**src/rtl/child_sched_pkg.sv**
```systemverilog
// Shared types and defaults for root-level child schedulers.
// Imported by the interface, the picker and the scheduler top.
package child_sched_pkg;

   typedef enum logic [1:0] {
      IDLE,
      GRANT,
      GAP
   } sched_state_e;

   localparam int N_REQ_DEF    = 5;
   localparam int MAX_HOLD_DEF = 16;

endpackage

```
**src/rtl/child_rr_sched_if.sv**
```systemverilog
// Request/grant bundle between the child instances and the scheduler.
// master = scheduler side, slave = child side.
interface child_rr_sched_if
   import child_sched_pkg::*;
#(
   parameter int N_REQ = N_REQ_DEF,
   parameter int ID_W  = $clog2(N_REQ)
) ();

   logic [N_REQ-1:0] req;
   logic [N_REQ-1:0] done;
   logic [N_REQ-1:0] gnt;
   logic [ID_W-1:0]  gnt_id;
   logic             busy;
   logic             timeout;
   logic [7:0]       grant_count;

   modport master (
      input  req, done,
      output gnt, gnt_id, busy, timeout, grant_count
   );

   modport slave (
      output req, done,
      input  gnt, gnt_id, busy, timeout, grant_count
   );

endinterface

```
**src/rtl/child_rr_sched_rr_pick.sv**
```systemverilog
// Round-robin next-winner search starting just above 'last'.
// 'last' itself is reached only after every other index, so it wins only alone.
module rr_pick
   import child_sched_pkg::*;
#(
   parameter int N_REQ = N_REQ_DEF,
   parameter int ID_W  = $clog2(N_REQ)
) (
   input  logic [N_REQ-1:0] req,
   input  logic [ID_W-1:0]  last,
   output logic             valid,
   output logic [ID_W-1:0]  idx
);

   // Scan far-to-near so the nearest set bit after last is assigned last.
   always_comb begin
      int j;
      valid = 1'b0;
      idx   = '0;
      j     = 0;
      for (int k = N_REQ; k >= 1; k--) begin
         j = (int'(last) + k) % N_REQ;
         if (req[j]) begin
            valid = 1'b1;
            idx   = ID_W'(j);
         end
      end
   end

endmodule

```
**src/rtl/child_rr_sched.sv**
```systemverilog
// Round-robin grant of one shared resource among the root's children.
// Grant held until done of the grantee or MAX_HOLD cycles, then one gap cycle.
module child_rr_sched
   import child_sched_pkg::*;
#(
   parameter int N_REQ    = N_REQ_DEF,
   parameter int MAX_HOLD = MAX_HOLD_DEF,
   parameter int ID_W     = $clog2(N_REQ)
) (
   input logic             clk,
   input logic             rst_n,
   child_rr_sched_if.master bus
);

   localparam int HW = $clog2(MAX_HOLD + 1);
   localparam logic [HW-1:0] HOLD_LAST = HW'(MAX_HOLD - 1);
   localparam logic [HW-1:0] HOLD_SAT  = HW'(MAX_HOLD);

   sched_state_e     state_q, state_nx;
   logic [N_REQ-1:0] gnt_q, gnt_nx;
   logic [ID_W-1:0]  id_q, id_nx;
   logic [ID_W-1:0]  last_q, last_nx;
   logic             busy_q, busy_nx;
   logic             to_q, to_nx;
   logic [7:0]       cnt_q, cnt_nx;
   logic [HW-1:0]    hold_q, hold_nx;
   logic             pk_valid;
   logic [ID_W-1:0]  pk_idx;
   logic             done_hit;

   rr_pick #(
      .N_REQ (N_REQ),
      .ID_W  (ID_W)
   ) u_pick (
      .req   (bus.req),
      .last  (last_q),
      .valid (pk_valid),
      .idx   (pk_idx)
   );

   assign done_hit = |(bus.done & gnt_q);

   // State and output registers; reset drops the grant immediately.
   always_ff @(posedge clk or negedge rst_n) begin
      if (!rst_n) begin
         state_q <= IDLE;
         gnt_q   <= '0;
         id_q    <= '0;
         last_q  <= ID_W'(N_REQ - 1);
         busy_q  <= 1'b0;
         to_q    <= 1'b0;
         cnt_q   <= '0;
         hold_q  <= '0;
      end else begin
         state_q <= state_nx;
         gnt_q   <= gnt_nx;
         id_q    <= id_nx;
         last_q  <= last_nx;
         busy_q  <= busy_nx;
         to_q    <= to_nx;
         cnt_q   <= cnt_nx;
         hold_q  <= hold_nx;
      end
   end

   // Next-state and next-output logic; done wins over timeout.
   always_comb begin
      state_nx = state_q;
      gnt_nx   = gnt_q;
      id_nx    = id_q;
      last_nx  = last_q;
      busy_nx  = busy_q;
      to_nx    = 1'b0;
      cnt_nx   = cnt_q;
      hold_nx  = hold_q;
      unique case (state_q)
         IDLE: begin
            if (pk_valid) begin
               gnt_nx   = N_REQ'(1) << pk_idx;
               id_nx    = pk_idx;
               busy_nx  = 1'b1;
               hold_nx  = '0;
               cnt_nx   = cnt_q + 8'd1;
               state_nx = GRANT;
            end
         end
         GRANT: begin
            if (done_hit || hold_q == HOLD_LAST) begin
               gnt_nx   = '0;
               busy_nx  = 1'b0;
               last_nx  = id_q;
               to_nx    = !done_hit;
               state_nx = GAP;
            end else if (hold_q != HOLD_SAT) begin
               hold_nx = hold_q + 1'b1;
            end
         end
         GAP: begin
            state_nx = IDLE;
         end
         default: begin
            state_nx = IDLE;
         end
      endcase
   end

   assign bus.gnt         = gnt_q;
   assign bus.gnt_id      = id_q;
   assign bus.busy        = busy_q;
   assign bus.timeout     = to_q;
   assign bus.grant_count = cnt_q;

endmodule

```
**src/flat_wrapper.sv**
```systemverilog
// flat-port wrapper written by rule: the top's interface ports become plain ports
module child_rr_sched_flat import child_sched_pkg::*;
#(
   parameter int N_REQ    = N_REQ_DEF,
   parameter int MAX_HOLD = MAX_HOLD_DEF,
   parameter int ID_W     = $clog2(N_REQ)
)
  (clk, rst_n, bus_req, bus_done, bus_gnt, bus_gnt_id, bus_busy, bus_timeout, bus_grant_count);
  child_rr_sched_if #(.N_REQ(N_REQ), .ID_W(ID_W)) bus_i ();
  input logic clk;
  input logic rst_n;
  input wire logic [$bits(bus_i.req)-1:0] bus_req;
  input wire logic [$bits(bus_i.done)-1:0] bus_done;
  output wire logic [$bits(bus_i.gnt)-1:0] bus_gnt;
  output wire logic [$bits(bus_i.gnt_id)-1:0] bus_gnt_id;
  output wire logic [$bits(bus_i.busy)-1:0] bus_busy;
  output wire logic [$bits(bus_i.timeout)-1:0] bus_timeout;
  output wire logic [$bits(bus_i.grant_count)-1:0] bus_grant_count;
  assign bus_i.req = bus_req;
  assign bus_i.done = bus_done;
  assign bus_gnt = bus_i.gnt;
  assign bus_gnt_id = bus_i.gnt_id;
  assign bus_busy = bus_i.busy;
  assign bus_timeout = bus_i.timeout;
  assign bus_grant_count = bus_i.grant_count;
  child_rr_sched #(.N_REQ(N_REQ), .MAX_HOLD(MAX_HOLD), .ID_W(ID_W)) u_core (.clk(clk), .rst_n(rst_n), .bus(bus_i));
endmodule
```
**config.mk**
```make
export PLATFORM = asap7
export DESIGN_NAME = child_rr_sched_flat
export DESIGN_NICKNAME = d
export VERILOG_FILES = /design/src/rtl/child_sched_pkg.sv /design/src/rtl/child_rr_sched_if.sv /design/src/rtl/child_rr_sched_rr_pick.sv /design/src/rtl/child_rr_sched.sv /design/src/flat_wrapper.sv
export SDC_FILE = /design/constraint.sdc
export NUM_CORES = 1
export LEC_CHECK = 0
export ABC_CLOCK_PERIOD_IN_PS = 430
export BUFFER_PORTS_ARGS = -buffer_cell BUFx2_ASAP7_75t_R
export CORE_MARGIN = 1
export CORE_UTILIZATION = 59
export CORNER = BC
export CTS_CLUSTER_SIZE = 20
export DETAILED_ROUTE_END_ITERATION = 8
export PLACE_DENSITY = 0.78
export RECOVER_POWER = 25
export SLEW_MARGIN = 10
export SYNTH_ARGS = -nofsm -noshare
export SYNTH_HDL_FRONTEND = slang
export SYNTH_HIERARCHICAL = 1
export SYNTH_MINIMUM_KEEP_SIZE = 0
export SYNTH_SLANG_ARGS = --single-unit
```
**constraint.sdc**
```tcl
# times in ps, capacitances in fF
create_clock -name clk -period 430 [get_ports clk]
set_input_delay 43 -clock clk [delete_from_list [all_inputs] [get_ports clk]]
set_output_delay 43 -clock clk [all_outputs]
set_load 1 [all_outputs]
```
# == After elaboration in Yosys (flattened, before gate mapping) ==
# Index checks and enable logic that the tools add are counted.
# totals
reg_bits,28
input_bits,12
output_inout_bits,18
wordCells,84
# op_classes
add_sub_neg,7
n_div,5
n_lt_le_gt_ge,5
eq_ne,7
shifts,1
muxes,40
n_bitwise,1
reduce_logical,10
# op_table
cell,count
less-than comparator 32 x 5 -> 1 bit (second input constant),5
remainder unit 32 x 4 -> 32 bit (second input constant),5
two-way mux 5 bit,5
case mux 5 bit (2 select lines),2
two-way mux 1 bit,19
binary-select mux 1 bit (select 3 bit),5
two-way mux 3 bit,5
adder 3 x 2 -> 4 bit (second input constant),2
adder 3 x 3 -> 4 bit (second input constant),2
adder 8 x 1 -> 8 bit (second input constant),1
inequality test 2 x 1 -> 1 bit (second input constant),3
AND reduction 2 bit,3
adder 5 x 1 -> 5 bit (second input constant),1
bitwise AND 5 bit,1
equality test 5 x 4 -> 1 bit (second input constant),1
inequality test 5 bit (second input constant),1
OR reduction 5 bit,1
<< shifter 1 x 3 -> 5 bit (first input constant),1
adder 3 x 1 -> 4 bit (second input constant),1
two-way mux 2 bit,2
case mux 2 bit (2 select lines),1
AND reduction 4 bit,1
AND reduction 3 bit,1
equality test 2 x 1 -> 1 bit (second input constant),1
6 further kinds,6

# == Depth between registers and ports, before layout ==
# Gate-level depths: netlist (run 1).
# logic_depth
word_depth,13
ltp_mapped,14
ltp_nobuf,13

# == Cells and area by module ==
# Netlist (run 1), hierarchy kept.
# modules_own_cells
mod,n_inst,cells_per_inst,area_each_um2,seq_area_each_um2
child_rr_sched,1,141,20.587,10.614
rr_pick,1,118,11.664,0.000

# == Worst setup path before layout (run 1) ==
# Ideal clock, no wire load.
# synth_timing
path_kind,register to register
startpoint,reg u_core.last_q[2]
endpoint,"reg u_core.cnt_q[7], in the netlist u_core/bus.grant_count[7]"
setup_ps,15.2
t_arrival_ps,298.6
required_ps,414.8
setup_slack_ps,116.2
path_stages_with_launch,14
path_buffers,2
synth_period_minus_slack_ps,313.8
path_cell_list,DFFASRHQNx1 INVx1 BUFx6f BUFx6f AO21x1 OA211x2 AO32x1 NAND2x1 OR4x1 NAND3x1 OR4x1 OR3x1 OR3x1 XNOR2x1
# synth_between
elab_chain_len,11
word_cells_on_any_way,31
classes_between,5 x add/sub; 5 x div; 20 x mux; 1 x reduce/logical
# synth_lines
item,line_no,source
start: declaration,child_rr_sched.sv:22,"logic [ID_W-1:0] last_q, last_nx;"
start signal: assignment,child_rr_sched.sv:49,last_q <= ID_W'(N_REQ - 1);
start signal: assignment,child_rr_sched.sv:58,last_q <= last_nx;
adder 3 x 3 -> 4 bit,child_rr_sched_rr_pick.sv:22,j = (int'(last) + k) % N_REQ;
remainder unit 32 x 4 -> 32 bit,child_rr_sched_rr_pick.sv:22,
binary-select mux 1 bit (select 3 bit),child_rr_sched_rr_pick.sv:23,if (req[j]) begin
two-way mux 1 bit (not written as such) (2 in series),child_rr_sched_rr_pick.sv:23,
two-way mux 1 bit (4 in series),child_rr_sched_rr_pick.sv:23,
two-way mux 1 bit *,child_rr_sched_rr_pick.sv:23,
net u_core.pk_valid,child_rr_sched.sv:27,logic pk_valid;
AND reduction 2 bit (no source line) *,--,
end signal: assignment,child_rr_sched.sv:61,cnt_q <= cnt_nx;
end: declaration,child_rr_sched.sv:25,"logic [7:0] cnt_q, cnt_nx;"
# The timed path passes the listed nets; every way through them passes the cells marked *. The select of a mux whose other input is x is not followed.
# A chain may end at the register's enable or synchronous reset.

# == Worst setup path after layout (run 1) ==
# layout_timing
startpoint,reg u_core.last_q[0]
endpoint,"reg u_core.cnt_q[7], in the netlist u_core/bus.grant_count[7]"
# The elaborated chain is that of the path after synthesis.

==> flow_metrics.env, run 1 <==
export IMPL_synth_top_area_cell="DFFASRHQNx1"
export IMPL_yosys_area_share_simple_pct=29.3
export IMPL_rows=27
export IMPL_grt_overflow=0
export IMPL_fmax_mhz=2680
export IMPL_clock_sinks=28
export IMPL_synth_cell_area_um2=32.3
export IMPL_worstSetupPathType="flip-flop to flip-flop"
export IMPL_r2r_start="u_core/last_q[0]"
export IMPL_hold_violations=0
export IMPL_diodes=0
export IMPL_cts_buffers=3
export IMPL_max_slew_margin_rel_pct=63.5
export IMPL_cts_htree_levels=1
export IMPL_synth_xor_area_share_pct=4.02
export IMPL_layout_cells_non_filler=365
export IMPL_cts_setup_buffers=0
export IMPL_ios=30
export IMPL_clockRootBuffer="BUFx2"
export IMPL_hpwl_um=482
export IMPL_required_ps=458
export IMPL_setup_viol=0
export IMPL_clock_skew_ps=3.82
export IMPL_tns_ps=0
export IMPL_grt_pass1_wl_um=1000
export IMPL_gp_congestion=0.542
export IMPL_synthAdderAreaFrac_pct=0.407
export IMPL_avgSynthCellArea_um2=0.125
export IMPL_powerDensity_nw_per_um2=22800
export IMPL_die_y_um=9.39
export IMPL_cts_hold_buffers=0
export IMPL_vias=2452
export IMPL_routed_wire_length_per_instance_um=1.65
export IMPL_grt_usage_pct=8.62
export IMPL_layout_nets=324
export IMPL_drive_gt1_share_pct=30.2
export IMPL_hold_ws_ps=11.7
export IMPL_cts_resized=0
export IMPL_die_w_um=9.39
export IMPL_critPathLaunch="u_core/last_q[0]"
export IMPL_final_antenna_net_count=0
export IMPL_start_kind="flip-flop"
export IMPL_placed_area_um2=36.3
export IMPL_post_drt_via_cell_ratio=6.72
export IMPL_max_cap_violations=0
export IMPL_cp_slowest_cell="DFFASRHQNx1"
export IMPL_period_needed_ps=373
export IMPL_crit_family="simple AND/OR/NAND/NOR gates"
export IMPL_end_kind="flip-flop"
export IMPL_synth_seq_cells=28
export IMPL_worst_path_buf_inv=2
export IMPL_first_pass_iters=4
export IMPL_run_status="completed"
export IMPL_period_share_pct=86.7
export IMPL_grt_max_degree=29
export IMPL_dieArea_um2=88.2
export IMPL_max_vdd_ir_drop_mv=4.03
export IMPL_drcViolationCount=0
export IMPL_arrival_ps=401
export IMPL_synth_compound_area_share_pct=24.0
export IMPL_core_area_um2=53.5
export IMPL_drt_iter0_drc=28
export IMPL_pre_cts_ws_ps=65.8
export IMPL_ys_seq_area_share_pct=32.9
export IMPL_port_buffers=29
export IMPL_areaGrowthSynthToFinish_pct=13.5
export IMPL_synth_comb_area_leader="simple AND/OR/NAND/NOR gates"
export IMPL_synth_warnings=34
export IMPL_grt_pass1_vias=2298
export IMPL_p_leak_nw=19.5
export IMPL_rsz0062_at_grt="false"
export IMPL_cts_buffer_depth=2
export IMPL_synth_top_cell_area_share_pct=32.9
export IMPL_slew_violations=0
export IMPL_insertion_delay_ps=39
export IMPL_synthDistinctLibCells=39
export IMPL_placed_cells=361
export IMPL_worst_pin_slew_ps=117
export IMPL_synth_area_leaders="DFFASRHQNx1 33%, NAND2x1 7.3%, AO21x1 6.0%"
export IMPL_clk_pin_slew_worst_paths_ps=36
export IMPL_finalInstanceArea_um2=36.6
export IMPL_max_stage_delay_ps=44
export IMPL_synth_cells=259
export IMPL_crit_chain="INVx1 > INVx1 > AO21x1 > OA211x2 > AO32x1 > NAND2x1 > OR4x1 > NAND3x1 > OR4x1 > OR3x1 > OR3x1 > XNOR2x1"
export IMPL_start_util_pct=60.2
export IMPL_fin_ws_ps=57.0
export IMPL_crit_fanout=14
export IMPL_fillers=330
export IMPL_cts_tree="built"
export IMPL_wl_um=604
export IMPL_hp_class="input pin to asynchronous set/reset pin"
==> layer usage <==
layer	track usage, %	wire length [µm]
M5	2.82	22
M3	20.2	336
M6	0	0
M4	1.35	39
M7	0	0
M2	17.0	205
==> cell type report <==
class	count	area, µm²	share of cell area [%]
Multi-Input combinational cell	178	18.6	50.8
Tap cell	54	1.57	4.30
Tie cell	28	1.22	3.35
Sequential cell	28	10.6	29.0
Inverter	40	1.82	4.98
Clock inverter	1	0.0729	0.199
Timing Repair Buffer	33	2.46	6.73
Clock buffer	3	0.219	0.598
==> power breakdown <==
group          internal [W]  switching (W)  total [W]
logic              0.000286       0.000336   0.000622
clock network     0.0000111      0.0000307  0.0000418
registers          0.000140      0.0000294   0.000170
total              0.000438       0.000396   0.000834
==> path summary, 6_finish.rpt <==
check | slack [ps] | depth (start not counted) | to
max reg2reg | 57 | 12 | u_core/bus.grant_count[7]
max in group asynchronous | 378 | 1 | u_core/last_q[2]
min in group clk | 35 | 4 | u_core/bus.timeout
min reg2reg | 38 | 1 | u_core/bus.gnt[1]
max | 57 | 12 | u_core/bus.grant_count[7]
min | 12 | 1 | u_core/last_q[0]
==> cell families (layout without fill, tap and decap cells) <==
family / after synthesis / after routing
other cells: 1 / 28
xor+xnor: 8 / 8
fa+ha+maj: 1 / 1
compound gates: 67 / 67
flops: 28 / 28
simple gates: 102 / 102
buf+inv: 52 / 77
==> sequential cells by signal, summed over array words and instances, names as in the netlist <==
| name | count |
|---|---|
| u_core/bus.gnt | 5 |
| u_core/bus.timeout | 1 |
| u_core/bus.grant_count | 8 |
| u_core/hold_q | 5 |
| u_core/bus.busy | 1 |
| u_core/state_q | 2 |
| u_core/last_q | 3 |
| u_core/bus.gnt_id | 3 |
==> layout by cell type, fill, tap and decap left out, types with 2 or more instances in the layout <==
master	synthesis	final
AND2x2	18	18
NOR2x1	6	6
AND4x1	8	8
AND3x1	13	13
OR3x2	3	3
OA211x2	7	7
OR4x1	4	4
BUFx2	4	32
AOI22x1	2	2
AO21x1	22	22
OR3x1	13	13
TIEHIx1	1	28
OR2x2	2	2
OR5x1	4	4
XNOR2x2	6	6
DFFASRHQNx1	28	28
AO31x2	2	2
BUFx3	5	4
OA21x2	11	11
INVx1	38	38
AOI21x1	2	2
AOI211x1	3	3
OAI21x1	10	10
INVx3	1	2
AO32x1	2	2
NAND2x1	27	27
AO22x1	2	2
AND5x1	2	2
==> per-stage QoR <==
stage	total power, W	utilization (%)
final	0.000834	68.4
after global routing	0.000864	68.4
after CTS	0.000832	68.4
after floorplan	0.000729	-
after global placement	0.000790	67.8
after detailed placement	0.000792	67.8
==> synthesized netlist by cell type <==
cell type / n
AND2x2: 18
AND3x1: 13
AND4x1: 8
AND5x1: 2
AO21x1: 22
AO221x1: 1
AO22x1: 2
AO31x2: 2
AO32x1: 2
AOI211x1: 3
AOI21x1: 2
AOI22x1: 2
BUFx2: 4
BUFx3: 5
BUFx6f: 3
DFFASRHQNx1: 28
INVx1: 38
INVx3: 1
INVx4: 1
MAJx2: 1
NAND2x1: 27
NAND3x1: 1
NOR2x1: 6
NOR2x2: 1
OA211x2: 7
OA21x2: 11
OA222x2: 1
OA31x2: 1
OA33x2: 1
OAI21x1: 10
OR2x2: 2
OR3x1: 13
OR3x2: 3
OR4x1: 4
OR5x1: 4
TIEHIx1: 1
XNOR2x1: 1
XNOR2x2: 6
XOR2x2: 1
(Power assumes the default switching activity.)
==> inputs of run 2 (changes only) <==
==> constraint.sdc (replaced) <==
# times in ps, capacitances in fF
create_clock -name clk -period 430 [get_ports clk]
set_input_delay 21.5 -clock clk [delete_from_list [all_inputs] [get_ports clk]]
set_output_delay 21.5 -clock clk [all_outputs]
set_load 1 [all_outputs]
==> flow_metrics.env, run 2 (synthesis results as in run 1) <==
export IMPL_areaGrowthSynthToFinish_pct=13.7
export IMPL_max_cap_violations=0
export IMPL_grt_pass1_vias=2305
export IMPL_layout_common_cells="38 x INVx1, 33 x BUFx2, 28 x DFFASRHQNx1, 28 x TIEHIx1, 27 x NAND2x1"
export IMPL_max_vdd_ir_drop_mv=4.02
export IMPL_die_w_um=9.39
export IMPL_hp_class="input pin to asynchronous set/reset pin"
export IMPL_cts_tree="built"
export IMPL_crit_chain="INVx1 > INVx1 > AO21x1 > OA211x2 > AO32x1 > NAND2x1 > OR4x1 > NAND3x1 > OR4x1 > OR3x1 > OR3x1 > XNOR2x1"
export IMPL_fillers=329
export IMPL_fmax_mhz=2680
export IMPL_grt_max_degree=29
export IMPL_first_pass_iters=4
export IMPL_cts_htree_levels=1
export IMPL_wl_um=601
export IMPL_rsz0062_at_grt="false"
export IMPL_hold_violations=0
export IMPL_end_kind="flip-flop"
export IMPL_setup_viol=0
export IMPL_final_common_cell="INVx1"
export IMPL_gp_congestion=0.542
export IMPL_p_leak_nw=19.5
export IMPL_regToRegSetupSlack_ps=57
export IMPL_dieArea_um2=88.2
export IMPL_arrival_ps=401
export IMPL_rows=27
export IMPL_worst_pin_slew_ps=116
export IMPL_crit_fanout=14
export IMPL_core_area_um2=53.5
export IMPL_start_util_pct=60.2
export IMPL_max_stage_delay_ps=44
export IMPL_tns_ps=0
export IMPL_routed_wire_length_per_instance_um=1.64
export IMPL_clock_skew_ps=3.56
export IMPL_powerDensity_nw_per_um2=22700
export IMPL_drive_gt1_share_pct=30.4
export IMPL_multi_input_area_um2=18.6
export IMPL_cts_hold_buffers=1
export IMPL_clock_sinks=28
export IMPL_final_antenna_net_count=0
export IMPL_grt_pass1_wl_um=1000
export IMPL_diodes=0
export IMPL_grt_usage_pct=8.62
export IMPL_hold_ws_ps=1.65
export IMPL_port_buffers=29
export IMPL_cts_setup_buffers=0
export IMPL_cts_buffer_depth=2
export IMPL_drt_iter0_drc=33
export IMPL_run_status="completed"
export IMPL_clockRootBuffer="BUFx2"
export IMPL_drcViolationCount=0
export IMPL_layout_nets=325
export IMPL_cts_resized=0
export IMPL_worstSetupPathType="flip-flop to flip-flop"
export IMPL_vias=2453
export IMPL_period_share_pct=86.7
export IMPL_clk_pin_slew_worst_paths_ps=36
export IMPL_required_ps=458
export IMPL_insertion_delay_ps=39
export IMPL_post_drt_via_cell_ratio=6.70
export IMPL_register_area_um2=10.6
export IMPL_cts_buffers=3
export IMPL_die_y_um=9.39
export IMPL_grt_overflow=0
export IMPL_largest_reg_flops=8
export IMPL_start_kind="flip-flop"
export IMPL_slew_violations=0
export IMPL_ios=30
export IMPL_cp_slowest_cell="DFFASRHQNx1"
export IMPL_hpwl_um=482
export IMPL_max_slew_margin_rel_pct=63.7
export IMPL_period_needed_ps=373
[run 2: changes by cell type in the layout (fill, tap and decap cells not counted)]
cell,change
BUFx2,+1
[run 2: per-layer routing]
| metal | routed length (µm) | up-vias | global-route usage, % |
|---|---|---|---|
| M7 | 0 | - | 0 |
| M6 | 0 | 0 | 0 |
| M5 | 22 | 0 | 2.82 |
| M4 | 45 | 22 | 1.35 |
| M3 | 333 | 128 | 20.2 |
| M2 | 199 | 1334 | 17.0 |
| M1 | - | 969 | - |
[run 2: metrics by stage]
step / total power, W / cells / utilization, % / cell area [µm²] / setup WS, ps
after floorplan: 0.000729 / 286 / - / 33.4 / 116
after global placement: 0.000790 / 361 / 67.8 / 36.3 / 70.6
after detailed placement: 0.000792 / 361 / 67.8 / 36.3 / 65.8
after CTS: 0.000832 / 366 / 68.5 / 36.7 / 61.7
after global routing: 0.000864 / 366 / 68.5 / 36.7 / 47.3
final: 0.000833 / 366 / 68.5 / 36.7 / 57.2
[run 2: power by group]
part           internal, W  switching [W]
clock            0.0000111      0.0000307
combinational     0.000286       0.000336
sequential        0.000140      0.0000293
[run 2: final cells by class]
cell class / count / share of cell area (%)
clock buffers: 3 / 0.596
flip-flops and latches: 28 / 28.9
well taps: 54 / 4.29
tie cells: 28 / 3.34
inverters: 40 / 4.97
multi-input cells: 178 / 50.7
repair buffers: 34 / 6.92
clock inverters: 1 / 0.199
[run 2: path summary, 6_finish.rpt]
kind,startpoint,to,cells past startpoint
hold reg to reg,u_core/bus.gnt[1],u_core/bus.gnt[1],1
setup reg to reg,u_core/last_q[0],u_core/bus.grant_count[7],12
max in group asynchronous,rst_n,u_core/last_q[2],2
setup / recovery,u_core/last_q[0],u_core/bus.grant_count[7],12
min in group clk,bus_done[2],u_core/bus.timeout,4
hold / removal,rst_n,u_core/last_q[0],2
[run 2: critical path, delay by kind of cell, from the launching register on]
family	cells	cell delay [ps]
flops	1	44
compound gates	3	86
simple gates	6	133
buf+inv	2	83
xor+xnor	1	10
==> inputs of run 3 (changes only) <==
--- a/config.mk
+++ b/config.mk
@@ -7,7 +7,7 @@
 export LEC_CHECK = 0
 export ABC_CLOCK_PERIOD_IN_PS = 430
 export BUFFER_PORTS_ARGS = -buffer_cell BUFx2_ASAP7_75t_R
-export CORE_MARGIN = 1
+export CORE_MARGIN = 1.5
 export CORE_UTILIZATION = 59
 export CORNER = BC
 export CTS_CLUSTER_SIZE = 20
==> flow_metrics.env, run 3 (synthesis results as in run 1) <==
export IMPL_p_leak_nw=19.5
export IMPL_insertion_delay_ps=39
export IMPL_core_area_um2=51.6
export IMPL_grt_usage_pct=6.83
export IMPL_areaGrowthSynthToFinish_pct=13.5
export IMPL_required_ps=457
export IMPL_final_antenna_net_count=0
export IMPL_cts_hold_buffers=1
export IMPL_worst_path_buf_inv=3
export IMPL_clock_sinks=28
export IMPL_routed_wire_length_per_instance_um=1.64
export IMPL_wl_um=598
export IMPL_tns_ps=0
export IMPL_worstSetupPathType="flip-flop to flip-flop"
export IMPL_r2r_end="u_core/hold_q[4]"
export IMPL_dr_wl_m3_um=336
export IMPL_cts_buffer_depth=2
export IMPL_arrival_ps=400
export IMPL_start_kind="flip-flop"
export IMPL_hold_ws_ps=1.31
export IMPL_fin_total_pwr_w=0.000832
export IMPL_layout_cells_non_filler=364
export IMPL_start_util_pct=62.6
export IMPL_drt_iter0_drc=58
export IMPL_fmax_mhz=2680
export IMPL_largest_reg_flops=8
export IMPL_grt_overflow=0
export IMPL_crit_family="compound AO/OA/AOI/OAI gates"
export IMPL_period_needed_ps=373
export IMPL_layout_nets=325
export IMPL_clockRootBuffer="BUFx2"
export IMPL_cts_htree_levels=1
export IMPL_hp_class="input pin to asynchronous set/reset pin"
export IMPL_hpwl_um=491
export IMPL_drcViolationCount=0
export IMPL_gp_congestion=0.549
export IMPL_hold_violations=0
export IMPL_dieArea_um2=108
export IMPL_ios=30
export IMPL_rsz0062_at_grt="false"
export IMPL_routedLengthm2_um=214
export IMPL_drive_gt1_share_pct=30.4
export IMPL_crit_chain="INVx1 > INVx1 > AO21x1 > AO21x1 > OA211x2 > OR3x1 > OR4x1 > NAND3x1 > BUFx3 > AOI22x1 > NAND2x1 > OA21x2"
export IMPL_max_vdd_ir_drop_mv=4.40
export IMPL_post_route_util_pct=71.0
export IMPL_cts_setup_buffers=0
export IMPL_post_drt_via_cell_ratio=6.69
export IMPL_die_y_um=10.4
export IMPL_clk_pin_slew_worst_paths_ps=38
export IMPL_powerDensity_nw_per_um2=22700
export IMPL_run_status="completed"
export IMPL_vias=2434
export IMPL_grt_pass1_vias=2258
export IMPL_rows=26
export IMPL_crit_fanout=16
export IMPL_slew_violations=0
export IMPL_grt_max_degree=29
export IMPL_cts_resized=0
export IMPL_reg2reg_depth=12
export IMPL_diodes=0
export IMPL_die_w_um=10.4
export IMPL_layout_common_cells="38 x INVx1, 33 x BUFx2, 28 x DFFASRHQNx1, 28 x TIEHIx1, 27 x NAND2x1"
export IMPL_period_share_pct=86.7
export IMPL_worst_pin_slew_ps=111
export IMPL_regToRegSetupSlack_ps=57
export IMPL_port_buffers=29
export IMPL_clock_skew_ps=4.69
export IMPL_cts_tree="built"
export IMPL_final_common_cell="INVx1"
export IMPL_cts_buffers=3
export IMPL_end_kind="flip-flop"
export IMPL_cp_slowest_cell="DFFASRHQNx1"
export IMPL_setup_viol=0
export IMPL_max_slew_margin_rel_pct=65.2
export IMPL_m4_length_um=31
export IMPL_grt_pass1_wl_um=1010
export IMPL_first_pass_iters=4
export IMPL_max_stage_delay_ps=44
export IMPL_r2r_start="u_core/last_q[2]"
export IMPL_placed_cells=359
export IMPL_max_cap_violations=0
run 3: cell counts in the layout (fill, tap and decap cells not counted):
No cell type changed its count.
run 3: area by class of cell:
cell class,instances,area (µm²)
clock buffers,3,0.219
clock inverters,1,0.0729
fillers,325,14.9
inverters,40,1.82
multi-input cells,178,18.6
flip-flops and latches,28,10.6
well taps,52,1.52
tie cells,28,1.22
repair buffers,34,2.54
run 3: report_power, final:
part / internal [W] / switching, W / total (W)
Clock: 0.0000111 / 0.0000311 / 0.0000421
Sequential: 0.000140 / 0.0000297 / 0.000170
Combinational: 0.000287 / 0.000333 / 0.000620
run 3: how the worst max path moves through the flow:
stage | end | start | slack (ps) | cells after the start
after floorplan | u_core/bus.grant_count[7] | u_core/last_q[2] | 116 | 13
after global placement | u_core/hold_q[4] | u_core/last_q[2] | 72 | 12
after detailed placement | u_core/hold_q[4] | u_core/last_q[2] | 68 | 12
after CTS | u_core/hold_q[4] | u_core/last_q[2] | 61 | 12
after global routing | u_core/hold_q[4] | u_core/last_q[2] | 44 | 12
final | u_core/hold_q[4] | u_core/last_q[2] | 57 | 12
run 3: through the flow:
stage	instance area [µm²]	setup WS, ps
6_report	36.6	57.2
5_1_grt	36.6	44.0
4_1_cts	36.6	60.8
3_5_place_dp	36.2	67.8
3_3_place_gp	36.2	72.2
2_1_floorplan	33.4	116
run 3: per-layer routing:
metal	track usage (%)	share of wire, %
M2	14.5	36
M3	15.4	56
M4	0.771	5.2
M5	1.97	2.7
M6	0	0
M7	0	0
